This run uses the ASAP7 PDK with modified .lib files. The gates' delay, capacitance and power values were changed, so the results differ from those of the original ASAP7. The other PDK files (.lef, .gds, wire RC) are unchanged.

`config.mk`:
```
export PLATFORM = asap7
export DESIGN_NAME = data_mem_pipe
export DESIGN_NICKNAME = d
export VERILOG_FILES = /design/src/rtl/data_mem_pipe.sv
export SDC_FILE = /design/constraint.sdc
export NUM_CORES = 2
export LEC_CHECK = 0
export ABC_AREA = 1
export ABC_CLOCK_PERIOD_IN_PS = 1031
export BC_NLDM_LIB_FILES = /design/modified/asap7sc7p5t_AO_RVT_FF_nldm_211120.lib /design/modified/asap7sc7p5t_INVBUF_RVT_FF_nldm_220122.lib /design/modified/asap7sc7p5t_OA_RVT_FF_nldm_211120.lib /design/modified/asap7sc7p5t_SIMPLE_RVT_FF_nldm_211120.lib /design/modified/asap7sc7p5t_SEQ_RVT_FF_nldm_220123.lib
export BUFFER_PORTS_ARGS = -buffer_cell BUFx2_ASAP7_75t_R
export CAP_MARGIN = 20
export CORE_ASPECT_RATIO = 1.25
export CORE_MARGIN = 1.2
export CORE_UTILIZATION = 35
export CORNER = BC
export CTS_CLUSTER_DIAMETER = 50
export DETAILED_ROUTE_END_ITERATION = 16
export GPL_TIMING_DRIVEN = 0
export PLACE_DENSITY = 0.53
export SYNTH_ARGS = -nofsm -noshare
export SYNTH_HDL_FRONTEND = slang
export SYNTH_SLANG_ARGS = --single-unit
```
`constraint.sdc`:
```
# times in ps, capacitances in fF
create_clock -name clk -period 1031 [get_ports clk]
set_clock_uncertainty 10 [all_clocks]
set_input_delay 154.65 -clock clk [delete_from_list [all_inputs] [get_ports clk]]
set_output_delay 154.65 -clock clk [all_outputs]
set_load 5 [all_outputs]
```
`src/rtl/data_mem_pipe.sv`:
```
// data_mem_pipe: data memory with pipelined reads, hardware clear engine and Ready/DataValid handshake.
module data_mem_pipe #(
  parameter int DATA_W        = 8,
  parameter int ADDR_W        = 8,
  parameter int DEPTH         = 256,
  parameter int RD_LAT        = 1,
  parameter int INIT_ON_RESET = 1
) (
  input  logic              clk,
  input  logic              Reset_n,
  input  logic              ReadMem,
  input  logic              WriteMem,
  input  logic [ADDR_W-1:0] DataAddress,
  input  logic [DATA_W-1:0] DataIn,
  input  logic              ClearMem,
  output logic              Ready,
  output logic [DATA_W-1:0] DataOut,
  output logic              DataValid,
  output logic              AddrErr
);
  localparam int IW = DEPTH > 1 ? $clog2(DEPTH) : 1;
  localparam int CW = $clog2(DEPTH) + 1;
  typedef enum logic {INIT, READY} state_t;
  state_t state, state_n;
  logic [CW-1:0] cnt, cnt_n;
  logic [DATA_W-1:0] mem [DEPTH];
  logic [IW-1:0] idx;
  logic in_range, clr_acc, rd_acc, wr_acc;
  logic v1, v2, e1, e2, we;
  logic [DATA_W-1:0] d1, d2;
  assign idx      = DataAddress[IW-1:0];
  assign in_range = {1'b0, DataAddress} < (ADDR_W+1)'(DEPTH);
  assign Ready    = state == READY && Reset_n;
  assign clr_acc  = Ready & ClearMem;
  assign rd_acc   = Ready & ReadMem & ~ClearMem;
  assign wr_acc   = Ready & WriteMem & ~ClearMem;
  always_comb begin
    state_n = state;
    cnt_n   = cnt;
    if (state == INIT) begin
      cnt_n = cnt + 1'b1;
      if (cnt == CW'(DEPTH - 1)) begin
        state_n = READY;
        cnt_n   = '0;
      end
    end else if (clr_acc) begin
      state_n = INIT;
      cnt_n   = '0;
    end
  end
  always_ff @(posedge clk or negedge Reset_n)
    if (!Reset_n) begin
      state <= INIT_ON_RESET != 0 ? INIT : READY;
      cnt   <= '0;
    end else begin
      state <= state_n;
      cnt   <= cnt_n;
    end
  always_ff @(posedge clk)
    if (state == INIT) mem[cnt[IW-1:0]] <= '0;
    else if (wr_acc && in_range) mem[idx] <= DataIn;
  // A same-cycle out-of-range read already raises AddrErr, so the write's pulse is suppressed.
  always_ff @(posedge clk or negedge Reset_n)
    if (!Reset_n) begin
      {v1, v2, e1, e2, we} <= '0;
      d1 <= '0;
      d2 <= '0;
    end else begin
      v1 <= rd_acc;
      d1 <= rd_acc && in_range ? mem[idx] : '0;
      e1 <= rd_acc & ~in_range;
      v2 <= v1;
      d2 <= d1;
      e2 <= e1;
      we <= wr_acc & ~in_range & ~rd_acc;
    end
  assign DataValid = RD_LAT == 2 ? v2 : v1;
  assign DataOut   = RD_LAT == 2 ? d2 : d1;
  assign AddrErr   = (RD_LAT == 2 ? e2 : e1) | we;
endmodule

```
`asap7_excerpts/config.mk`:
```
# Some lines of asap7/config.mk
# A value set with ?= is a default, which the design's own settings replace.
export DONT_USE_CELLS          = *x1p*_ASAP7* *xp*_ASAP7*
export DONT_USE_CELLS          += SDF* ICG*
export PLACE_DENSITY ?= 0.60
export MIN_ROUTING_LAYER       ?= M2
export MIN_CLK_ROUTING_LAYER   ?= M4
export MAX_ROUTING_LAYER       ?= M7
```
`asap7_excerpts/tech.lef`:
```
# Some lines of asap7/lef/asap7_tech_1x_201209.lef
LAYER M1
  TYPE ROUTING ;
  DIRECTION VERTICAL ;
  PITCH 0.036 ;
  WIDTH 0.018 ;
END M1
LAYER M2
  TYPE ROUTING ;
  DIRECTION HORIZONTAL ;
  WIDTH 0.018 ;
  PITCH 0.045 0.036 ;
END M2
LAYER M3
  TYPE ROUTING ;
  DIRECTION VERTICAL ;
  PITCH 0.036 ;
  WIDTH 0.018 ;
END M3
LAYER M4
  TYPE ROUTING ;
  DIRECTION HORIZONTAL ;
  PITCH 0.048 ;
  WIDTH 0.024 ;
END M4
LAYER M5
  TYPE ROUTING ;
  DIRECTION VERTICAL ;
  PITCH 0.048 ;
  WIDTH 0.024 ;
END M5
LAYER M6
  TYPE ROUTING ;
  DIRECTION HORIZONTAL ;
  PITCH 0.064 ;
  WIDTH 0.032 ;
END M6
LAYER M7
  TYPE ROUTING ;
  DIRECTION VERTICAL ;
  PITCH 0.064 ;
  WIDTH 0.032 ;
  TYPE ROUTING ;
  DIRECTION VERTICAL ;
END M7
# Some lines of asap7/lef/asap7sc7p5t_28_R_1x_220121a.lef
SITE asap7sc7p5t
  CLASS CORE ;
  SIZE 0.054 BY 0.270 ;
END asap7sc7p5t
```
`asap7_excerpts/setRC.tcl`:
```
# Some lines of asap7/setRC.tcl
# Resistance in kohm and capacitance in fF, per um of wire. Final timing uses extracted values instead.
set_layer_rc -layer M2 -resistance 4.62311E-02 -capacitance 1.84542E-01
set_layer_rc -layer M3 -resistance 3.63251E-02 -capacitance 1.53955E-01
set_layer_rc -layer M4 -resistance 2.03083E-02 -capacitance 1.89434E-01
set_layer_rc -layer M5 -resistance 1.93005E-02 -capacitance 1.71593E-01
set_layer_rc -layer M6 -resistance 1.18619E-02 -capacitance 1.76146E-01
set_layer_rc -layer M7 -resistance 1.25311E-02 -capacitance 1.47030E-01
set_wire_rc -signal -resistance 3.23151E-02 -capacitance 1.73323E-01
set_wire_rc -clock -resistance 5.13971E-02 -capacitance 1.44549E-01
```
`asap7_excerpts/modified/cells.lib`:
```
/* modified .lib: these are not the original PDK's values */
/* Excerpt of the modified library that the flow read. It holds, for a selection of cell families,
   the type with the most total area after synthesis. Some cells of the worst setup path after
   synthesis are included. Some of that path's arcs have their delay table, with only the index
   points near the path's slews and loads. Further tables are examples, with their first few index
   points only. Units and nominal conditions, the same in each file, are given once. Other cells,
   attributes and tables are omitted. */
/* /design/modified/asap7sc7p5t_AO_RVT_FF_nldm_211120.lib (modified) */
library (asap7sc7p5t_AO_RVT_FF_nldm_211120) {
  delay_model : table_lookup;
  capacitive_load_unit (1,ff);
  leakage_power_unit : "1pW";
  time_unit : "1ps";
  voltage_unit : "1V";
  nom_voltage : 0.77;
  lu_table_template (delay_template_7x7_x1) {
    variable_1 : input_net_transition;
    variable_2 : total_output_net_capacitance;
  }
  cell (AO21x1_ASAP7_75t_R) {
    area : 0.08748;
    leakage_power () {
      value : 205.858;
    }
    pin (Y) {
      direction : output;
      function : "(A1 * A2) + (B)";
      timing () {
        related_pin : "A1";
        timing_sense : positive_unate;
        timing_type : combinational;
        cell_rise (delay_template_7x7_x1) {
          index_1 ("5, 10, 20");
          index_2 ("0.72, 1.44");
          values ( \
            "15.628, 18.511", \
            "16.7408, 19.6285", \
            "18.5831, 21.5237" \
          );
        }
      }
    }
    pin (A1) {
      direction : input;
      capacitance : 0.77501;
      rise_capacitance : 0.77501;
      fall_capacitance : 0.764496;
    }
    pin (A2) {
      direction : input;
      capacitance : 0.792716;
      rise_capacitance : 0.792716;
      fall_capacitance : 0.792501;
    }
    pin (B) {
      direction : input;
      capacitance : 0.793079;
      rise_capacitance : 0.783523;
      fall_capacitance : 0.793079;
    }
  }
}
/* /design/modified/asap7sc7p5t_INVBUF_RVT_FF_nldm_220122.lib (modified) */
library (asap7sc7p5t_INVBUF_RVT_FF_nldm_211120) {
  lu_table_template (delay_template_7x7_x1) {
    variable_1 : input_net_transition;
    variable_2 : total_output_net_capacitance;
  }
  cell (BUFx2_ASAP7_75t_R) {
    area : 0.0729;
    leakage_power () {
      value : 198.311;
    }
    pin (Y) {
      direction : output;
      function : "A";
    }
    pin (A) {
      direction : input;
      capacitance : 0.750155;
      rise_capacitance : 0.750155;
      fall_capacitance : 0.749718;
    }
  }
  cell (BUFx6f_ASAP7_75t_R) {
    area : 0.1458;
    pin (Y) {
      direction : output;
      function : "A";
      timing () {
        related_pin : "A";
        timing_sense : positive_unate;
        timing_type : combinational;
        cell_rise (delay_template_7x7_x1) {
          index_1 ("10, 20, 40");
          index_2 ("11.52, 23.04");
          values ( \
            "17.1837, 22.5228", \
            "19.7255, 25.0969", \
            "23.2839, 28.6535" \
          );
        }
      }
    }
    pin (A) {
      direction : input;
      capacitance : 1.73311;
      rise_capacitance : 1.73311;
      fall_capacitance : 1.72851;
    }
  }
  cell (INVx1_ASAP7_75t_R) {
    area : 0.04374;
    leakage_power () {
      value : 45.9888;
    }
    pin (Y) {
      direction : output;
      function : "!A";
      timing () {
        related_pin : "A";
        timing_sense : negative_unate;
        timing_type : combinational;
        cell_rise (delay_template_7x7_x1) {
          index_1 ("20, 40, 80");
          index_2 ("11.52, 23.04");
          values ( \
            "34.8405, 61.8779", \
            "41.2926, 68.4381", \
            "53.7242, 80.9654" \
          );
        }
      }
    }
    pin (A) {
      direction : input;
      capacitance : 0.642693;
      rise_capacitance : 0.642657;
      fall_capacitance : 0.642693;
    }
  }
}
/* /design/modified/asap7sc7p5t_OA_RVT_FF_nldm_211120.lib (modified) */
library (asap7sc7p5t_OA_RVT_FF_nldm_211120) {
  lu_table_template (delay_template_7x7_x1) {
    variable_1 : input_net_transition;
    variable_2 : total_output_net_capacitance;
  }
  power_lut_template (power_template_7x7_x1) {
    variable_1 : input_transition_time;
    variable_2 : total_output_net_capacitance;
  }
  cell (OA21x2_ASAP7_75t_R) {
    area : 0.10206;
    pin (Y) {
      direction : output;
      function : "(A1 * B) + (A2 * B)";
      timing () {
        related_pin : "A1";
        timing_sense : positive_unate;
        timing_type : combinational;
        cell_rise (delay_template_7x7_x1) {
          index_1 ("40, 80");
          index_2 ("2.88, 5.76, 11.52");
          values ( \
            "40.76, 47.4679, 59.7045", \
            "49.1726, 55.8225, 68.1114" \
          );
        }
      }
    }
    pin (A1) {
      direction : input;
      capacitance : 0.661642;
      rise_capacitance : 0.652828;
      fall_capacitance : 0.661642;
    }
    pin (A2) {
      direction : input;
      capacitance : 0.693884;
      rise_capacitance : 0.693884;
      fall_capacitance : 0.69381;
    }
    pin (B) {
      direction : input;
      capacitance : 0.680863;
      rise_capacitance : 0.680863;
      fall_capacitance : 0.6733;
    }
  }
  cell (OAI21x1_ASAP7_75t_R) {
    area : 0.11664;
    leakage_power () {
      value : 207.874;
    }
    pin (Y) {
      direction : output;
      function : "(!A1 * !A2) + (!B)";
      internal_power () {
        related_pin : "B";
        when : "(!A1 * A2)";
        rise_power (power_template_7x7_x1) {
          index_1 ("5, 10, 20");
          index_2 ("0.72, 1.44");
          values ( \
            "0.277965, 0.28334", \
            "0.271526, 0.274769", \
            "0.271603, 0.274064" \
          );
        }
      }
    }
    pin (A1) {
      direction : input;
      capacitance : 1.32595;
      rise_capacitance : 1.32595;
      fall_capacitance : 1.31066;
    }
    pin (A2) {
      direction : input;
      capacitance : 1.15444;
      rise_capacitance : 1.15304;
      fall_capacitance : 1.15444;
    }
    pin (B) {
      direction : input;
      capacitance : 1.47541;
      rise_capacitance : 1.47475;
      fall_capacitance : 1.47541;
    }
  }
}
/* /design/modified/asap7sc7p5t_SIMPLE_RVT_FF_nldm_211120.lib (modified) */
library (asap7sc7p5t_SIMPLE_RVT_FF_nldm_250407) {
  lu_table_template (delay_template_7x7) {
    variable_1 : input_net_transition;
    variable_2 : total_output_net_capacitance;
  }
  power_lut_template (power_template_7x7) {
    variable_1 : input_transition_time;
    variable_2 : total_output_net_capacitance;
  }
  cell (AND2x4_ASAP7_75t_R) {
    area : 0.1458;
    cell_leakage_power : 361.91;
    leakage_power () {
      value : 361.91;
    }
    pin (Y) {
      direction : output;
      function : "(A * B)";
      timing () {
        related_pin : "A";
        timing_sense : positive_unate;
        timing_type : combinational;
        cell_rise (delay_template_7x7) {
          index_1 ("5, 10, 20");
          index_2 ("2.88, 5.76, 11.52");
          values ( \
            "16.5661, 19.4894, 24.5351", \
            "17.7065, 20.6304, 25.6785", \
            "19.6974, 22.6384, 27.7229" \
          );
        }
      }
    }
    pin (A) {
      direction : input;
      capacitance : 1.3201;
      rise_capacitance : 1.3201;
      fall_capacitance : 1.29365;
    }
    pin (B) {
      direction : input;
      capacitance : 1.27214;
      rise_capacitance : 1.26988;
      fall_capacitance : 1.27214;
    }
  }
  cell (NAND2x1_ASAP7_75t_R) {
    area : 0.08748;
    cell_leakage_power : 118.297;
    leakage_power () {
      value : 118.297;
    }
    pin (Y) {
      direction : output;
      function : "(!A) + (!B)";
      internal_power () {
        related_pin : "B";
        rise_power (power_template_7x7) {
          index_1 ("5, 10");
          index_2 ("0.72, 1.44");
          values ( \
            "0.243452, 0.266172", \
            "0.222043, 0.241755" \
          );
        }
      }
    }
    pin (A) {
      direction : input;
      capacitance : 1.17609;
      rise_capacitance : 1.17609;
      fall_capacitance : 1.13939;
    }
    pin (B) {
      direction : input;
      capacitance : 1.1778;
      rise_capacitance : 1.17604;
      fall_capacitance : 1.1778;
    }
  }
  cell (NAND2x2_ASAP7_75t_R) {
    area : 0.1458;
    pin (Y) {
      direction : output;
      function : "(!A) + (!B)";
      timing () {
        related_pin : "B";
        timing_sense : negative_unate;
        timing_type : combinational;
        cell_fall (delay_template_7x7) {
          index_1 ("10, 20");
          index_2 ("1.44, 2.88");
          values ( \
            "5.70311, 7.36897", \
            "6.89748, 9.09702" \
          );
        }
      }
    }
    pin (A) {
      direction : input;
      capacitance : 2.28801;
      rise_capacitance : 2.28801;
      fall_capacitance : 2.21945;
    }
    pin (B) {
      direction : input;
      capacitance : 2.42172;
      rise_capacitance : 2.41757;
      fall_capacitance : 2.42172;
    }
  }
  cell (NOR2x2_ASAP7_75t_R) {
    area : 0.1458;
    cell_leakage_power : 191.754;
    leakage_power () {
      value : 191.754;
    }
    pin (Y) {
      direction : output;
      function : "(!A * !B)";
      timing () {
        related_pin : "A";
        timing_sense : negative_unate;
        timing_type : combinational;
        cell_fall (delay_template_7x7) {
          index_1 ("20, 40");
          index_2 ("5.76, 11.52, 23.04");
          values ( \
            "18.4078, 25.8826, 40.6", \
            "23.7916, 32.6898, 47.6512" \
          );
        }
      }
    }
    pin (A) {
      direction : input;
      capacitance : 2.65647;
      rise_capacitance : 2.56886;
      fall_capacitance : 2.65647;
    }
    pin (B) {
      direction : input;
      capacitance : 2.80549;
      rise_capacitance : 2.80549;
      fall_capacitance : 2.80017;
    }
  }
  cell (TIEHIx1_ASAP7_75t_R) {
    area : 0.04374;
    cell_leakage_power : 1.68645;
    leakage_power () {
      value : 1.68645;
    }
    pin (H) {
      direction : output;
      function : "1";
    }
  }
  cell (XOR2x2_ASAP7_75t_R) {
    area : 0.16038;
    cell_leakage_power : 220.808;
    leakage_power () {
      value : 220.808;
    }
    pin (Y) {
      direction : output;
      function : "(A * !B) + (!A * B)";
      timing () {
        related_pin : "A";
        timing_sense : non_unate;
        timing_type : combinational;
        cell_rise (delay_template_7x7) {
          index_1 ("5, 10, 20");
          index_2 ("1.44, 2.88, 5.76");
          values ( \
            "37.084, 41.2344, 48.2995", \
            "39.4396, 43.5966, 50.6603", \
            "43.5364, 47.6969, 54.765" \
          );
        }
      }
    }
    pin (A) {
      direction : input;
      capacitance : 1.24478;
      rise_capacitance : 1.1484;
      fall_capacitance : 1.24478;
    }
    pin (B) {
      direction : input;
      capacitance : 1.35217;
      rise_capacitance : 1.35217;
      fall_capacitance : 1.344;
    }
  }
}
/* /design/modified/asap7sc7p5t_SEQ_RVT_FF_nldm_220123.lib (modified) */
library (asap7sc7p5t_SEQ_RVT_FF_nldm_220123) {
  lu_table_template (delay_template_7x7) {
    variable_1 : input_net_transition;
    variable_2 : total_output_net_capacitance;
  }
  power_lut_template (passive_power_template_7x1) {
    variable_1 : input_transition_time;
  }
  cell (DFFHQNx1_ASAP7_75t_R) {
    area : 0.2916;
    leakage_power () {
      value : 265.228;
    }
    pin (QN) {
      direction : output;
      function : "IQN";
      timing () {
        related_pin : "CLK";
        timing_sense : non_unate;
        timing_type : rising_edge;
        cell_rise (delay_template_7x7) {
          index_1 ("5, 10, 20");
          index_2 ("0.72, 1.44");
          values ( \
            "50.6324, 55.6293", \
            "52.9917, 57.929", \
            "56.8376, 61.8375" \
          );
        }
      }
    }
    pin (CLK) {
      direction : input;
      capacitance : 0.54811;
      rise_capacitance : 0.543321;
      fall_capacitance : 0.54811;
      internal_power () {
        when : "(!D * !QN)";
        fall_power (passive_power_template_7x1) {
          index_1 ("5, 10");
          values ( \
            "0.562052, 0.557515" \
          );
        }
      }
    }
    pin (D) {
      direction : input;
      capacitance : 0.652417;
      rise_capacitance : 0.652417;
      fall_capacitance : 0.650219;
    }
    ff (IQN,IQNN) {
      clocked_on : "CLK";
      next_state : "!D";
    }
  }
}
```
The following results are with the modified .lib, not the original.
== The excerpt's cells in the synthesized netlist ==
{| class="wikitable"
|+ Cells by type
! cell !! count !! total area (µm²)
|-
| DFFHQNx1 || 2048 || 597.197
|-
| NAND2x1 || 4161 || 364.004
|-
| OAI21x1 || 2050 || 239.112
|-
| AO21x1 || 1035 || 90.542
|-
| BUFx2 || 857 || 62.475
|-
| INVx1 || 1067 || 46.671
|-
| NAND2x2 || 209 || 30.472
|-
| BUFx6f || 26 || 3.791
|-
| NOR2x2 || 16 || 2.333
|-
| AND2x4 || 15 || 2.187
|-
| OA21x2 || 8 || 0.816
|-
| XOR2x2 || 1 || 0.160
|-
| TIEHIx1 || 1 || 0.044
|-
| types not in the excerpt (14) || 1757 || 274.512
|-
| all cells || 13251 || 1714.316
|}

== Worst setup path after synthesis, arc by arc ==
Ideal clock, no wire load.

* Path type: in2reg
* Arrival at the input port: 154.7 ps

{| class="wikitable"
|+ Arc by arc
! cell !! timing arc !! edge in and out !! input slew (ps) !! output load (fF) !! cell delay (ps)
|-
| BUFx3 || A->Y || fall->fall || 0.0 || 11.84 || 19.7
|-
| INVx1 || A->Y || fall->rise || 22.2 || 12.28 || 37.3
|-
| OA21x2 || A1->Y || rise->rise || 67.3 || 6.55 || 54.8
|-
| INVx3 || A->Y || rise->fall || 37.1 || 4.84 || 11.7
|-
| NAND2x2 || B->Y || fall->rise || 14.5 || 10.51 || 19.8
|-
| NOR2x2 || A->Y || rise->fall || 36.1 || 17.26 || 38.8
|-
| BUFx6f || A->Y || fall->fall || 55.5 || 13.28 || 28.5
|-
| NAND2x2 || A->Y || fall->rise || 16.0 || 8.79 || 19.3
|-
| BUFx6f || A->Y || rise->rise || 29.1 || 14.23 || 22.6
|-
| NAND2x2 || B->Y || rise->fall || 18.0 || 1.48 || 6.7
|-
| OAI21x1 || B->Y || fall->rise || 8.3 || 0.65 || 8.0
|}

* Data arrival time: 421.9 ps
* Required time: 1003.6 ps
* Slack: 581.6 ps

The following results are with the modified .lib, not the original.
==> results.sh <==
export IMPL_status="finished, final reports clean"
export IMPL_place_congestion=0.694
export IMPL_cp_end_kind="flip-flop"
export IMPL_path_max_fanout=20
export IMPL_crit_path_cell_trace="BUFx2, BUFx2, AND2x4, NAND2x2, BUFx6f, NAND2x2, OAI21x1, AOI211x1, AND2x4, BUFx12f, NAND2x2, BUFx6f, NAND2x2, OAI21x1"
export IMPL_final_cells=14300
export IMPL_yosysMostFrequentCell="NAND2x1"
export IMPL_fin_crit_ps=586
export IMPL_clock_latency_ps=124
export IMPL_cts_repair_resized=0
export IMPL_drtAntennaViolNets=0
export IMPL_fmax_mhz=1710
export IMPL_vdd_drop_max_mv=2.21
export IMPL_synthXorXnorAreaFrac_pct=0.00936
export IMPL_final_hold_viol_count=0
export IMPL_globalRouteTotalUtil_pct=16.7
export IMPL_max_stage_delay_ps=54
export IMPL_yosysTopAreaCell="DFFHQNx1"
export IMPL_synth_commonest_cells="NAND2x1 (4161), OAI21x1 (2050), DFFHQNx1 (2048)"
export IMPL_die_area_um2=5240
export IMPL_antenna_cells=0
export IMPL_rsz0062_at_grt="false"
export IMPL_grt_overflow_total=0
export IMPL_setup_tns_ps=0
export IMPL_yosys_top_cells_area="DFFHQNx1 (35%), NAND2x1 (21%), NAND3x1 (14%)"
export IMPL_synth_fa_ha_area_share_pct=0
export IMPL_cp_data_arrival_time_ps=662
export IMPL_report_final_setup_viol=0
export IMPL_io_pins=32
export IMPL_clk_pin_slew_ps=21
export IMPL_ys_flop_type="DFFHQNx1"
export IMPL_dr_total_vias=130000
export IMPL_synthCells=13300
export IMPL_dpl_cell_count=14200
export IMPL_die_y_um=80.6
export IMPL_p_per_area_nw_per_um2=2960
export IMPL_drive_above_1_share_pct=11.2
export IMPL_drt_first_pass_iters=6
export IMPL_grt_start_max_net_pins=30
export IMPL_synth_compound_area_share_pct=19.3
export IMPL_syn_to_final_growth_pct=4.78
export IMPL_path_buf_inv=5
export IMPL_initialDrtViolationCount=2025
export IMPL_drt_vias_per_instance=9.05
export IMPL_clock_path_buffers=4
export IMPL_ys_types=27
export IMPL_tritoncts="done"
export IMPL_finalCritPeriodShare_pct=56.8
export IMPL_cts_sinks=2067
export IMPL_numCtsBuffers=99
export IMPL_p_total_uw=5320
export IMPL_num_nets_final=13400
export IMPL_post_drt_wl_per_cell_um=5.34
export IMPL_async_reset_ff_share_pct=0.919
export IMPL_hold_path_class="input pin to asynchronous set/reset pin"
export IMPL_ys_seq_area_share_pct=35.3
export IMPL_root_buffer="BUFx16f"
export IMPL_n_fill_cell=23600
export IMPL_yosysTopAreaCellShare_pct=34.8
export IMPL_syn_avg_cell_area_um2=0.129
export IMPL_drc=0
export IMPL_yosys_area_share_simple_pct=37.7
export IMPL_p_leak_uw=2.33
export IMPL_grt_pass1_wl_mm=95.1
export IMPL_hpwlAfterDp_mm=55.0
export IMPL_yosysWarnings=1
export IMPL_critPathRequiredTime_ps=1107
export IMPL_slew_viol_final=0
export IMPL_cts_htree_levels=3
export IMPL_cp_slowest_cell="NAND2x2"
export IMPL_worst_slew_pin_slew_ps=202
export IMPL_path_class="input pin to flip-flop"
export IMPL_ys_ff_latch=2067
export IMPL_synthesis_area_um2=1710
export IMPL_cpLargestDelayFamily="simple AND/OR/NAND/NOR gates"
export IMPL_grt_pass1_vias=101000
export IMPL_startpoint_type="input pin"
export IMPL_drv_cap=0
export IMPL_initial_utilization_pct=35.1
export IMPL_drt_total_wl_mm=76.6
export IMPL_slew_headroom_pct=37.0
export IMPL_port_buffers=23
export IMPL_die_x_um=65.0
export IMPL_crit_top_cell="NAND2x2"
export IMPL_core_um2=4880
export IMPL_synth_comb_area_leader="simple AND/OR/NAND/NOR gates"
export IMPL_rows=289
==> state kept, by name, indices dropped and copies added, names as in the netlist <==
register   flops
DataOut        8
DataValid      1
mem         2048
state          1
cnt            9
==> path summary, 6_finish.rpt <==
check,slack (ps),startpoint,endpoint,cells past startpoint
max,445,Reset_n,mem[208][6]$_DFFE_PP_,14
min,45,Reset_n,cnt[8]$_DFFE_PN0P_,2
max reg2reg,452,state$_DFF_PN0_,mem[208][6]$_DFFE_PP_,13
min reg2reg,51,cnt[8]$_DFFE_PN0P_,cnt[8]$_DFFE_PN0P_,1
max in group asynchronous,916,Reset_n,DataOut[4]$_DFF_PN0_,2
min in group clk,51,cnt[8]$_DFFE_PN0P_,cnt[8]$_DFFE_PN0P_,1
==> report_power, final <==
| group | total, uW | switching (uW) | internal (uW) |
|---|---|---|---|
| registers | 2300 | 0 | 2300 |
| logic | 709 | 555 | 153 |
| clock network | 2310 | 1280 | 1030 |
| total | 5320 | 1840 | 3490 |
==> repair_timing <==
| action | CTS | global route |
|---|---|---|
| setup endpoints to repair | 0 | 0 |
| setup buffers | 0 | 0 |
| endpoints found under the hold margin | 2 | 0 |
| hold buffers | 2 | 0 |
==> logic make-up after synthesis <==
| group | Yosys count |
|---|---|
| AO/OA/AOI/OAI | 3102 |
| XOR/XNOR | 1 |
| buffers and inverters | 2134 |
| flip-flops | 2067 |
| other | 2 |
| AND/OR/NAND/NOR | 5945 |
==> area by class of cell <==
| type | instances | area [um2] | area share [%] |
|---|---|---|---|
| plain buffers | 1062 | 85.5 | 4.76 |
| clock buffers | 132 | 49.1 | 2.74 |
| clock inverters | 47 | 4.94 | 0.275 |
| inverters | 1072 | 47.0 | 2.62 |
| multi-input cells | 9048 | 977 | 54.4 |
| flip-flops and latches | 2067 | 604 | 33.6 |
| well taps | 869 | 25.3 | 1.41 |
| tie cells | 20 | 0.875 | 0.0487 |
| repair buffers | 25 | 1.82 | 0.101 |
==> metrics by stage <==
step | hold slack (ps) | cell area, um2 | util, % | worst slack (ps)
detailed placement | 50.3 | 1740 | 35.7 | 399
global placement | 49.0 | 1740 | 35.7 | 393
global route | 40.5 | 1800 | 36.8 | 460
floorplan | 47.3 | 1720 | - | 582
finish | 44.5 | 1800 | 36.8 | 445
CTS | 14.8 | 1800 | 36.8 | 490
==> placed cells by master, fill, tap and decap left out, types with 16 or more instances in the layout <==
master,instances
NAND2x1,4161
OAI21x1,2050
DFFHQNx1,2048
NAND3x1,1528
INVx1,1082
AO21x1,1035
BUFx2,882
NAND2x2,209
BUFx3,126
BUFx24,91
BUFx4f,39
BUFx6f,37
DFFASRHQNx1,19
TIEHIx1,19
BUFx16f,17
NOR2x2,16
==> routing by layer <==
metal | wire [um] | global-route usage, % | vias up
M5 | 5080 | 6.82 | 52
M2 | 24700 | 32.7 | 76100
M7 | 62 | 0.108 | -
M1 | - | - | 42600
M4 | 8300 | 5.75 | 1457
M6 | 28 | 0 | 23
M3 | 38400 | 36.0 | 9550
==> worst register-to-register path: stages (launching register included) <==
cell and delay [ps]:
DFFASRHQNx1 102, INVx4 22, AND2x4 30, NAND2x2 32
BUFx6f 28, NAND2x2 11, OAI21x1 17, AOI211x1 44
AND2x4 51, BUFx12f 37, NAND2x2 107, BUFx6f 31
NAND2x2 12, OAI21x1 9
(Power assumes the default switching activity.)
